$ cat src/rtl/rr_arbiter_8_index.sv
`default_nettype none
// +----------------------------------------------------------------------------+
// | rr_arbiter_8_index : registered 8-way round-robin arbiter, binary grant idx |
// | Revision 1.0                                                               |
// +----------------------------------------------------------------------------+
// `release` is a reserved SystemVerilog keyword, so the owner's early-end pulse is named release_req.
module rr_arbiter_8_index #(
  parameter int unsigned HOLD_MAX = 16
) (
  input  logic       clk,
  input  logic       rst_n,
  input  logic [7:0] req,
  input  logic       release_req,
  input  logic       arb_en,
  output logic [2:0] grant_idx,
  output logic       grant_valid,
  output logic       timeout
);

  localparam logic [7:0] C_HOLD_MAX = 8'(HOLD_MAX);

  typedef enum logic [0:0] {
    IDLE  = 1'b0,
    GRANT = 1'b1
  } state_t;

  state_t     state_q, state_d;
  logic [2:0] ptr_q, ptr_d;
  logic [2:0] grant_idx_q, grant_idx_d;
  logic [7:0] hold_cnt_q, hold_cnt_d;
  logic       timeout_q, timeout_d;

  logic       w_found;
  logic [2:0] w_winner;
  logic [2:0] w_scan;
  logic       w_req_drop;
  logic       w_hold_hit;

  // Scan req starting at ptr, wrapping mod 8; the 3-bit add does the wrap.
  always_comb begin
    w_found  = 1'b0;
    w_winner = ptr_q;
    w_scan   = ptr_q;
    for (int i = 0; i < 8; i++) begin
      w_scan = ptr_q + 3'(i);
      if (!w_found && req[w_scan]) begin
        w_found  = 1'b1;
        w_winner = w_scan;
      end
    end
  end

  assign w_req_drop = ~req[grant_idx_q];
  assign w_hold_hit = (hold_cnt_q == C_HOLD_MAX);

  always_comb begin
    state_d     = state_q;
    ptr_d       = ptr_q;
    grant_idx_d = grant_idx_q;
    hold_cnt_d  = hold_cnt_q;
    timeout_d   = 1'b0;
    case (state_q)
      IDLE: begin
        if (arb_en && w_found) begin
          grant_idx_d = w_winner;
          hold_cnt_d  = 8'd1;
          state_d     = GRANT;
        end
      end
      GRANT: begin
        if (w_req_drop || release_req || w_hold_hit) begin
          state_d   = IDLE;
          ptr_d     = grant_idx_q + 3'd1;
          // Timeout is flagged only when the hold limit alone ended the grant.
          timeout_d = w_hold_hit && !w_req_drop && !release_req;
        end else if (hold_cnt_q != 8'hFF) begin
          hold_cnt_d = hold_cnt_q + 8'd1;
        end
      end
      default: state_d = IDLE;
    endcase
  end

  always_ff @(posedge clk or negedge rst_n) begin
    if (!rst_n) begin
      state_q     <= IDLE;
      ptr_q       <= 3'd0;
      grant_idx_q <= 3'd0;
      hold_cnt_q  <= 8'd0;
      timeout_q   <= 1'b0;
    end else begin
      state_q     <= state_d;
      ptr_q       <= ptr_d;
      grant_idx_q <= grant_idx_d;
      hold_cnt_q  <= hold_cnt_d;
      timeout_q   <= timeout_d;
    end
  end

  assign grant_idx   = grant_idx_q;
  assign grant_valid = (state_q == GRANT);
  assign timeout     = timeout_q;

endmodule
`default_nettype wire

$ cat config.mk
export PLATFORM = ihp-sg13g2
export DESIGN_NAME = rr_arbiter_8_index
export DESIGN_NICKNAME = d
export VERILOG_FILES = /design/src/rtl/rr_arbiter_8_index.sv
export SDC_FILE = /design/constraint.sdc
export NUM_CORES = 1
export LEC_CHECK = 0
export ABC_CLOCK_PERIOD_IN_PS = 1800
export BUFFER_PORTS_ARGS = -buffer_cell sg13g2_buf_1
export CAP_MARGIN = 20
export CORE_MARGIN = 25
export CORE_UTILIZATION = 55
export CTS_CLUSTER_SIZE = 7
export DETAILED_ROUTE_END_ITERATION = 6
export GPL_ROUTABILITY_DRIVEN = 0
export PLACE_DENSITY = 0.78
export SETUP_SLACK_MARGIN = 0.2
export SYNTH_ARGS = -nofsm -noshare
export SYNTH_HDL_FRONTEND = slang
export SYNTH_SLANG_ARGS = --single-unit
export TNS_END_PERCENT = 20
$ cat constraint.sdc
create_clock -name clk -period 1.8 [get_ports clk]
set_input_delay 0.54 -clock clk [delete_from_list [all_inputs] [get_ports clk]]
set_output_delay 0.54 -clock clk [all_outputs]
set_load 0.1 [all_outputs]
# After elaboration in Yosys (flattened, before gate mapping)
# Index checks and enable logic that the tools add are counted.
[word_totals] ff_bits=16 in_bits=12 out_inout_bits=5 wordCells=95
[classes] add_sub_neg=9 n_lt_le_gt_ge=9 eq_ne=5 mux=42 bitwise=2 n_reduce_logical=23
[op_table] op="$lt A3 B4 Y1 const B" count=9
[op_table] op="$bmux W1 S3" count=9
[op_table] op="$mux W8" count=3
[op_table] op="$mux W1" count=21
[op_table] op="$mux W3" count=7
[op_table] op="$pmux W8 S2" count=1
[op_table] op="$add A3 B3 Y3 const B" count=4
[op_table] op="$logic_and A1 B1 Y1" count=10
[op_table] op="$add A8 B1 Y8 const B" count=1
[op_table] op="$eq A8 B5 Y1 const B" count=1
[op_table] op="$logic_not A1 Y1" count=8
[op_table] op="$ne A8 B8 Y1 const B" count=1
[op_table] op="$add A3 B1 Y3 const B" count=2
[op_table] op="$add A3 B2 Y3 const B" count=2
[op_table] op="$ne A2 B2 Y1 const B" count=2
[op_table] op="$reduce_and A2 Y1" count=2
[op_table] op="$reduce_and A3 Y1" count=1
[op_table] op="$logic_or A1 B1 Y1" count=2
[op_table] op="$ne A2 B1 Y1 const B" count=1
[op_table] op="$not A1 Y1" count=2
[op_table] op="$pmux W1 S2" count=1

# Depth between registers and ports, before layout
# Gate-level depths: netlist of run 1.
[logic_depth] ltp_word=27 depth_mapped=11

# Least setup slack after synthesis of run 1
# No wires, ideal clock.
[synth_timing] path_kind="input -> register" from="input port req[1]" to="register grant_idx_q[1], in the netlist grant_idx[1]" setup_ps=123 t_arrival_ps=1597 t_required_ps=1677 slack_ps=80 stages=9 n_path_buf=1 path_cell_list="buf_2 -> mux2_2 -> nor4_1 -> nor4_2 -> nor4_2 -> a221oi_1 -> o21ai_1 -> xnor2_1 -> o21ai_1"
[synth_between] elab_chain_len=26
[synth_lines] element="start, declared" line="12" rtl="input logic [7:0] req,"
[synth_lines] element="$bmux W1 S3" line="46" rtl="if (!w_found && req[w_scan]) begin"
[synth_lines] element="$mux W1 (implied by the code)" line="46"
[synth_lines] element="$mux W1" line="46"
[synth_lines] element="$logic_not A1 Y1" line="46"
[synth_lines] element="$logic_and A1 B1 Y1" line="46"
[synth_lines] element="$mux W1" line="46"
[synth_lines] element="$logic_not A1 Y1" line="46"
[synth_lines] element="$logic_and A1 B1 Y1" line="46"
[synth_lines] element="(+10 left out)"
[synth_lines] element="$logic_not A1 Y1" line="46"
[synth_lines] element="$logic_and A1 B1 Y1" line="46"
[synth_lines] element="$mux W1" line="46"
[synth_lines] element="$logic_not A1 Y1" line="46"
[synth_lines] element="$logic_and A1 B1 Y1" line="46"
[synth_lines] element="$mux W1" line="46"
[synth_lines] element="$logic_and A1 B1 Y1" line="64" rtl="if (arb_en && w_found) begin"
[synth_lines] element="$reduce_and A2 Y1 (no line)"
[synth_lines] element="end signal, assigned" line="94" rtl="grant_idx_q <= grant_idx_d;"
[synth_lines] element="end, declared" line="29" rtl="logic [2:0] grant_idx_q, grant_idx_d;"
# Parallel ways exist; a longest one is shown, timed or not. The select of a mux whose other input is x is not followed.
# A chain may end at the register's enable or synchronous reset.

# Final worst setup path of run 1
[layout_timing] from="input port req[1]" to="register hold_cnt_q[4]"
[layout_between] elab_chain_len=27
[layout_lines] element="$bmux W1 S3" line="46"
[layout_lines] element="$mux W1 (implied by the code)" line="46"
[layout_lines] element="$mux W1" line="46"
[layout_lines] element="$logic_not A1 Y1" line="46"
[layout_lines] element="$logic_and A1 B1 Y1" line="46"
[layout_lines] element="$mux W1" line="46"
[layout_lines] element="$logic_not A1 Y1" line="46"
[layout_lines] element="$logic_and A1 B1 Y1" line="46"
[layout_lines] element="(+11 left out)"
[layout_lines] element="$logic_and A1 B1 Y1" line="46"
[layout_lines] element="$mux W1" line="46"
[layout_lines] element="$logic_not A1 Y1" line="46"
[layout_lines] element="$logic_and A1 B1 Y1" line="46"
[layout_lines] element="$mux W1" line="46"
[layout_lines] element="$logic_and A1 B1 Y1" line="64"
[layout_lines] element="$ne A2 B2 Y1 (no line)"
[layout_lines] element="$reduce_and A3 Y1 (no line) *"
[layout_lines] element="end signal, assigned" line="95" rtl="hold_cnt_q <= hold_cnt_d;"
[layout_lines] element="end, declared" line="30" rtl="logic [7:0] hold_cnt_q, hold_cnt_d;"
# Every way passes the cells marked *; elsewhere a longest branch is shown, timed or not. The select of a mux whose other input is x is not followed.

==> results.sh, run 1 <==
export IMPL_outcome="finished clean"
export IMPL_maxCapViolations=0
export IMPL_fanout_violations=0
export IMPL_die_area_um2=15200
export IMPL_switching_share=0.423
export IMPL_power_frac_seq=0.276
export IMPL_cts_made_buffers=5
export IMPL_vias=1903
export IMPL_grt_pass1_vias=1719
export IMPL_rr_worst_depth=9
export IMPL_avgSynthCellArea_um2=15.5
export IMPL_power_share_combinational=0.651
export IMPL_yosys_area_top_type="dfrbpq_1"
export IMPL_cts_htree_levels=2
export IMPL_rows=18
export IMPL_cts_num_sinks=16
export IMPL_hold_viol_final=0
export IMPL_final_core_util=0.784
export IMPL_ys_types=32
export IMPL_hold_end="hold_cnt_q[7]"
export IMPL_holdCritPathClass="register to register"
export IMPL_slowest_stage="mux4_1"
export IMPL_arrival_ns=1.77
export IMPL_rrSetupSlack_ns=0.14
export IMPL_overflow=0
export IMPL_critPathKind="input pin to register"
export IMPL_clock_path_buffers=2
export IMPL_grt_max_degree=9
export IMPL_maxSlewHeadroom=0.831
export IMPL_grt_total_usage=0.0597
export IMPL_pin_count=17
export IMPL_clk_latency_ns=0.18
export IMPL_ys_seq_area_frac=0.266
export IMPL_grt_pass1_wl_um=10800
export IMPL_worst_setup_path_end_kind="register"
export IMPL_tightest_slew_ns=0.423
export IMPL_detail_route_antenna_nets=0
export IMPL_switching_power_w=0.00121
export IMPL_die_w_um=123
export IMPL_drive_gt1_frac=0.241
export IMPL_grt_antenna_before_repair=0
export IMPL_detail_route_wl_per_cell_um=29.0
export IMPL_diodes=0
export IMPL_areaGrowthSynthToFinish_pct=31.4
export IMPL_yosys_top_cells_count="17 x a21oi_1, 17 x o21ai_1, 16 x dfrbpq_1, 16 x nor2_1, 13 x nand2_1"
export IMPL_fmax_ghz=0.587
export IMPL_ctsRootBufferMaster="buf_4"
export IMPL_yosys_top_cells_area="dfrbpq_1 27%, mux4_1 12%, mux2_1 6.2%"
export IMPL_min_period_ns=1.70
export IMPL_start_kind="input pin"
export IMPL_critPathMostFrequentCell="buf_2"
export IMPL_setup_viol=0
export IMPL_critPathMaxStageDelay_ns=0.22
export IMPL_synth_nets=202
export IMPL_power_frac_clock=0.074
export IMPL_cts_hold_buf=0
export IMPL_whs_ns=0.323
export IMPL_drcViolationCount=0
export IMPL_worstPathMaxFanout=7
export IMPL_fin_skew_ns=0.00292
export IMPL_reg2reg_to="hold_cnt_q[4]"
export IMPL_cts_tree="done"
export IMPL_drt_initial_drc_count=187
export IMPL_post_dp_hpwl_um=5050
export IMPL_ir_drop_v=0.00709
export IMPL_p_int_w=0.00164
export IMPL_portBuffers=16
export IMPL_synth_top_area_share=0.266
export IMPL_cp_required_ns=1.86
export IMPL_worstHoldPathCells=2
export IMPL_ys_flop_type="dfrbpq_1"
export IMPL_clk_pin_slew_worst_paths_ns=0.04
export IMPL_start_util=0.597
export IMPL_p_leak_nw=99.1
export IMPL_crit_family="buffers and inverters"
export IMPL_total_power_w=0.00285
export IMPL_min_from="hold_cnt_q[7]"
export IMPL_vias_per_cell=6.95
export IMPL_core_area_um2=4930
export IMPL_yosys_warnings=1
export IMPL_finalCritPeriodShare=0.947
export IMPL_synth_area_um2=2940
export IMPL_power_density_nw_per_um2=737
export IMPL_dr_pass1_iters=4
export IMPL_slew_violations=0
export IMPL_routed_wl_um=7940
export IMPL_dieHeight_um=123
export IMPL_netlist_instances=190
export IMPL_worst_r2r_startpoint="ptr_q[0]"
export IMPL_nWellTaps=0
export IMPL_nets=285
export IMPL_ys_ff_latch=16
export IMPL_crit_chain="buf_8 > buf_2 > mux4_1 > mux2_1 > buf_2 > nor4_2 > a21oi_2 > buf_2 > buf_8 > nor2_1"
export IMPL_critical_path_buf_inv_count=5
export IMPL_rsz0062_at_grt="yes"
per-layer routing:
metal,vias up,track usage,routed length [µm]
Metal4,2,0,895
Metal1,888,-,-
Metal3,130,0.0935,3270
Metal5,-,0,23
Metal2,883,0.152,3750
repair_timing:
item | CTS | global route
pin swaps | 10 | 13
resized for setup | 31 | 28
setup buffers | 11 | 9
setup endpoints to repair | 11 | 11
state kept, by name (all words and copies together) (netlist names):
register and flops:
grant_idx 3, grant_valid 1, hold_cnt_q 8, ptr_q 3, timeout 1
tightest hold or removal path: stages (launching register included):
cell      delay, ns
dfrbpq_1       0.20
inv_1          0.04
a21oi_1        0.05
power by group through the flow:
stage / Combinational (W) / Sequential (W) / Clock [W]
after global routing: 0.00197 / 0.000796 / 0.000224
after global placement: 0.00145 / 0.000767 / 0
after CTS: 0.00162 / 0.000768 / 0.000211
after floorplan: 0.00115 / 0.000846 / 0
after detailed placement: 0.00150 / 0.000776 / 0
final: 0.00185 / 0.000786 / 0.000210
through the flow:
| stage | instance area, µm² | setup WS [ns] | setup TNS [ns] | instances |
|---|---|---|---|---|
| 3_5_place_dp | 3290 | -0.125 | -0.415 | 246 |
| 5_1_grt | 3870 | 0.0269 | 0 | 274 |
| 2_1_floorplan | 3030 | 0.123 | 0 | 190 |
| 4_1_cts | 3610 | 0.203 | 0 | 265 |
| 3_3_place_gp | 3290 | -0.0606 | -0.124 | 246 |
| 6_report | 3870 | 0.0955 | 0 | 274 |
cells in the final DEF (no fill, tap or decap), drive strengths merged, types with 9 or more instances in the layout:
master,n
buf,98
a21oi,18
o21ai,17
dfrbpq,16
nor2,16
nand2,13
mux2,12
mux4,9
cell families (layout without fill, tap and decap cells):
group | count (synthesis) | count (layout) | share of synthesized area
muxes | 21 | 21 | 0.192
buffers and inverters | 22 | 106 | 0.0894
AOI/OAI and AO/OA | 47 | 47 | 0.160
xor gates and xnor gates | 9 | 9 | 0.0444
and+or+nand+nor | 75 | 75 | 0.248
DFF | 16 | 16 | 0.266
layout make-up:
| class | count | area (µm²) |
|---|---|---|
| Clock buffer | 8 | 94.3 |
| Fill cell | 196 | 1070 |
| Inverter | 8 | 43.5 |
| Multi-Input combinational cell | 152 | 1990 |
| Sequential cell | 16 | 789 |
| Timing Repair Buffer | 90 | 953 |
worst max-delay path by stage:
| stage | startpoint | endpoint | depth (start not counted) | slack (ns) |
|---|---|---|---|---|
| floorplan | req[2] | grant_idx[1] | 8 | 0.12 |
| global route | req[1] | grant_idx[1] | 11 | 0.03 |
| finish | req[1] | hold_cnt_q[4] | 10 | 0.1 |
| CTS | req[6] | grant_idx[1] | 9 | 0.20 |
| detailed placement | req[5] | grant_idx[1] | 9 | -0.13 |
| global placement | req[5] | grant_idx[1] | 9 | -0.06 |
Note: power is estimated with default switching activity, not from simulation.
==> inputs of run 2 (changes only) <==
- CORE_MARGIN: 25 -> 24
- SLEW_MARGIN: unset -> 20
==> results.sh, run 2 (synthesis results as in run 1) <==
export IMPL_pin_count=17
export IMPL_crit_chain="buf_2 > nor2b_2 > a21o_1 > mux4_1 > nor2_1 > a221oi_1 > o21ai_1 > xnor2_1 > o21ai_1"
export IMPL_post_dp_hpwl_um=5060
export IMPL_detail_route_antenna_nets=0
export IMPL_cp_required_ns=1.85
export IMPL_finalCritPeriodShare=0.926
export IMPL_num_fill_cells=215
export IMPL_clock_path_buffers=2
export IMPL_fin_tns_setup_ns=0
export IMPL_drcViolationCount=0
export IMPL_power_density_nw_per_um2=724
export IMPL_arrival_ns=1.72
export IMPL_clk_pin_slew_worst_paths_ns=0.04
export IMPL_diodes=0
export IMPL_clk_latency_ns=0.18
export IMPL_vias=1833
export IMPL_worst_setup_path_end_kind="register"
export IMPL_setup_slack_ns=0.133
export IMPL_ctsRootBufferMaster="buf_4"
export IMPL_min_period_ns=1.67
export IMPL_grt_total_usage=0.0658
export IMPL_holdCritPathClass="register to register"
export IMPL_grt_antenna_before_repair=0
export IMPL_nWellTaps=0
export IMPL_cts_tree="done"
export IMPL_worstPathMaxFanout=4
export IMPL_slowest_stage="mux4_1"
export IMPL_nets=272
export IMPL_cts_htree_levels=2
export IMPL_grt_pass1_wl_um=10700
export IMPL_cts_made_buffers=5
export IMPL_fanout_violations=0
export IMPL_core_area_um2=4960
export IMPL_dp_slack_ns=-0.156
export IMPL_crit_family="compound AO/OA/AOI/OAI gates"
export IMPL_routed_wl_um=7000
export IMPL_cts_num_sinks=16
export IMPL_final_core_util=0.741
export IMPL_overflow=0
export IMPL_outcome="finished clean"
export IMPL_start_kind="input pin"
export IMPL_critical_path_buf_inv_count=1
export IMPL_slew_violations=0
export IMPL_tightest_slew_ns=0.423
export IMPL_drt_initial_drc_count=246
export IMPL_grt_pass1_vias=1704
export IMPL_vias_per_cell=7.02
export IMPL_die_area_um2=14700
export IMPL_areaGrowthSynthToFinish_pct=25.0
export IMPL_layout_common_cells="53 x buf_1, 17 x a21oi_1, 17 x o21ai_1"
export IMPL_fmax_ghz=0.600
export IMPL_critPathMostFrequentCell="o21ai_1"
export IMPL_detail_route_wl_per_cell_um=26.8
export IMPL_layout_commonest_cell="buf_1"
export IMPL_grt_max_degree=9
export IMPL_maxCapViolations=0
export IMPL_start_util=0.593
export IMPL_dieHeight_um=121
export IMPL_critPathMaxStageDelay_ns=0.22
export IMPL_rsz0062_at_grt="yes"
export IMPL_portBuffers=16
export IMPL_rows=18
export IMPL_total_power_w=0.00266
export IMPL_dr_pass1_iters=4
export IMPL_critPathKind="input pin to register"
export IMPL_hold_viol_final=0
export IMPL_maxSlewHeadroom=0.831
export IMPL_die_w_um=121
export IMPL_fin_skew_ns=0.00152
export IMPL_setup_viol=0
export IMPL_largest_reg_flops=8
export IMPL_drive_gt1_frac=0.195
export IMPL_regMostFlops="hold_cnt_q"
export IMPL_ir_drop_v=0.00542
export IMPL_cts_hold_buf=0
export IMPL_p_leak_nw=108
run 2: where the power goes:
group          internal [W]  switching [W]
Sequential         0.000640       0.000126
Clock              0.000120      0.0000833
Combinational      0.000792       0.000903
Total               0.00155        0.00111
run 2: area by class of cell:
type | instances | area, µm² | area share
Clock buffer | 8 | 94.3 | 0.0256
Sequential cell | 16 | 787 | 0.214
Inverter | 8 | 43.5 | 0.0118
Multi-Input combinational cell | 152 | 1950 | 0.531
Timing Repair Buffer | 77 | 802 | 0.218
run 2: metrics by stage:
stage                     hold WS (ns)  cell area (µm²)  instances
after floorplan                  0.279             3030        190
after global routing             0.354             3680        261
after detailed placement         0.315             3180        232
after CTS                        0.324             3600        253
final                            0.325             3680        261
after global placement           0.296             3180        232
run 2: worst reg2reg max path, stage delays in order (launching register included):
cell	delay [ns]
dfrbpq_2	0.25
buf_8	0.12
mux2_2	0.22
nor4_2	0.15
nor4_2	0.09
buf_2	0.10
nor3_2	0.13
a21oi_1	0.09
o21ai_1	0.15
xnor2_1	0.10
o21ai_1	0.09
run 2: repair_timing:
item | CTS | global route
gates resized for setup | 36 | 3
setup endpoints to repair | 11 | 12
setup buffers | 13 | 8
pin swaps | 10 | 9
run 2: worst paths after layout:
path	from	to	slack [ns]	cells past startpoint
min in group asynchronous	rst_n	grant_idx[0]	0.64	1
min reg2reg	hold_cnt_q[7]	hold_cnt_q[7]	0.32	2
min	hold_cnt_q[7]	hold_cnt_q[7]	0.32	2
max	req[3]	grant_idx[1]	0.13	9
max in group asynchronous	rst_n	hold_cnt_q[3]	0.88	2
max reg2reg	ptr_q[0]	grant_idx[1]	0.18	10
run 2: layer usage:
layer / track usage / share of wire / vias to the layer above / wire length (µm)
Metal2: 0.184 / 0.51 / 819 / 3560
Metal5: 0 / 0 / - / 0
Metal1: - / - / 865 / -
Metal3: 0.0891 / 0.39 / 149 / 2700
Metal4: 0.00162 / 0.10 / 0 / 731
==> inputs of run 3 (changes only) <==
- BUFFER_PORTS_ARGS: -buffer_cell sg13g2_buf_1 -> unset
- CORE_UTILIZATION: 55 -> 58
- DONT_BUFFER_PORTS: unset -> 1
==> results.sh, run 3 (synthesis results as in run 1) <==
export IMPL_grt_pass1_vias=1512
export IMPL_final_core_util=0.649
export IMPL_ir_drop_v=0.00383
export IMPL_worst_setup_path_end_kind="register"
export IMPL_die_w_um=119
export IMPL_cts_made_buffers=5
export IMPL_slew_violations=0
export IMPL_grt_pass1_wl_um=9600
export IMPL_outcome="finished clean"
export IMPL_regArea_um2=791
export IMPL_layout_commonest_cell="buf_1"
export IMPL_core_area_um2=4830
export IMPL_grt_antenna_before_repair=0
export IMPL_fin_tns_setup_ns=0
export IMPL_reg2reg_to="hold_cnt_q[0]"
export IMPL_ctsRootBufferMaster="buf_4"
export IMPL_start_kind="register"
export IMPL_post_dp_hpwl_um=4760
export IMPL_hold_end="hold_cnt_q[7]"
export IMPL_diodes=0
export IMPL_pin_count=17
export IMPL_clk_pin_slew_worst_paths_ns=0.04
export IMPL_wl_metal2_um=3120
export IMPL_wl_metal3_um=2550
export IMPL_cts_num_sinks=16
export IMPL_nWellTaps=0
export IMPL_layout_common_cells="27 x buf_1, 17 x a21oi_1, 17 x o21ai_1"
export IMPL_grt_max_degree=17
export IMPL_portBuffers=0
export IMPL_routed_wl_um=6270
export IMPL_largest_reg_flops=8
export IMPL_areaGrowthSynthToFinish_pct=6.66
export IMPL_cts_hold_buf=0
export IMPL_finalCritPeriodShare=0.909
export IMPL_maxSlewHeadroom=0.794
export IMPL_drcViolationCount=0
export IMPL_metal4WireLength_um=605
export IMPL_rows=18
export IMPL_placed_cell_area_um2=2920
export IMPL_die_area_um2=14200
export IMPL_start_util=0.609
export IMPL_detail_route_wl_per_cell_um=29.2
export IMPL_hold_viol_final=0
export IMPL_clk_latency_ns=0.19
export IMPL_overflow=0
export IMPL_grt_total_usage=0.0600
export IMPL_rrSetupSlack_ns=0.16
export IMPL_cts_htree_levels=2
export IMPL_rsz0062_at_grt="yes"
export IMPL_drt_initial_drc_count=212
export IMPL_worstHoldPathCells=2
export IMPL_holdCritPathClass="register to register"
export IMPL_detail_route_antenna_nets=0
export IMPL_power_density_nw_per_um2=790
export IMPL_clock_path_buffers=2
export IMPL_fanout_violations=0
export IMPL_cts_tree="done"
export IMPL_dieHeight_um=119
export IMPL_maxCapViolations=0
export IMPL_whs_ns=0.329
export IMPL_fmax_ghz=0.611
export IMPL_min_from="hold_cnt_q[7]"
export IMPL_cp_required_ns=1.87
export IMPL_dr_pass1_iters=4
export IMPL_min_period_ns=1.64
export IMPL_fin_skew_ns=0.00416
export IMPL_num_fill_cells=251
export IMPL_tightest_slew_ns=0.517
export IMPL_worst_r2r_startpoint="ptr_q[0]"
export IMPL_worstPathMaxFanout=7
export IMPL_regMostFlops="hold_cnt_q"
export IMPL_p_leak_nw=121
export IMPL_finish_instance_area_um2=3140
export IMPL_vias_per_cell=7.71
export IMPL_vias=1658
export IMPL_critPathKind="register to register"
export IMPL_setup_viol=0
export IMPL_arrival_ns=1.70
export IMPL_rr_worst_depth=11
export IMPL_drive_gt1_frac=0.140
export IMPL_multi_input_area_um2=1950
export IMPL_nets=226
run 3: cell types whose count changed in the layout (fill, tap and decap cells not counted), moves of 2 or more:
cell / delta
buf_1: -26
buf_2: -12
buf_8: -7
buf_16: -2
dfrbpq_1: -2
dfrbpq_2: +2
run 3: per-stage QoR:
step / setup WS (ns) / cells / power, W
3_3_place_gp: 0.0998 / 198 / 0.00209
5_1_grt: 0.0755 / 215 / 0.00261
4_1_cts: 0.216 / 206 / 0.00237
6_report: 0.164 / 215 / 0.00248
2_1_floorplan: 0.123 / 190 / 0.00200
3_5_place_dp: 0.0232 / 198 / 0.00215
run 3: area by class of cell:
| class | instances | area share |
|---|---|---|
| clock buffers | 8 | 0.0301 |
| repair buffers | 31 | 0.0838 |
| multi-input cells | 152 | 0.620 |
| inverters | 8 | 0.0139 |
| flip-flops and latches | 16 | 0.252 |
run 3: timing repair:
| action | 4_1_cts | 5_1_grt |
|---|---|---|
| setup buffers | 0 | 9 |
| resized for setup | 5 | 7 |
| pin swaps | 1 | 8 |
| setup endpoints to repair | 9 | 5 |
run 3: report_power, final:
part / internal (W) / switching [W]
Sequential: 0.000644 / 0.000107
Combinational: 0.000669 / 0.000853
Clock: 0.000120 / 0.0000859
Total: 0.00143 / 0.00105
run 3: worst max-delay path, stage by stage, from the launching register on:
cell and delay (ns):
dfrbpq_2 0.23, buf_8 0.10, mux2_2 0.19, buf_1 0.08
nor4_2 0.14, nor4_2 0.09, buf_1 0.10, nor4_2 0.17
a21oi_2 0.13, buf_1 0.14, nor3_1 0.10, a21oi_1 0.05
run 3: worst max-delay path by stage:
stage | startpoint | end | slack, ns | depth (start not counted)
finish | ptr_q[0] | hold_cnt_q[0] | 0.16 | 11
global route | ptr_q[2] | grant_idx[1] | 0.08 | 10
CTS | ptr_q[0] | grant_idx[1] | 0.22 | 9
detailed placement | req[3] | grant_idx[1] | 0.02 | 9
global placement | req[3] | grant_idx[1] | 0.1 | 9
floorplan | req[2] | grant_idx[1] | 0.12 | 8
run 3: per-layer routing:
| metal | track usage | vias up | share of wire |
|---|---|---|---|
| Metal1 | - | 767 | - |
| Metal5 | 0 | - | 0 |
| Metal4 | 0.00700 | 0 | 0.097 |
| Metal2 | 0.159 | 782 | 0.50 |
| Metal3 | 0.0842 | 109 | 0.41 |
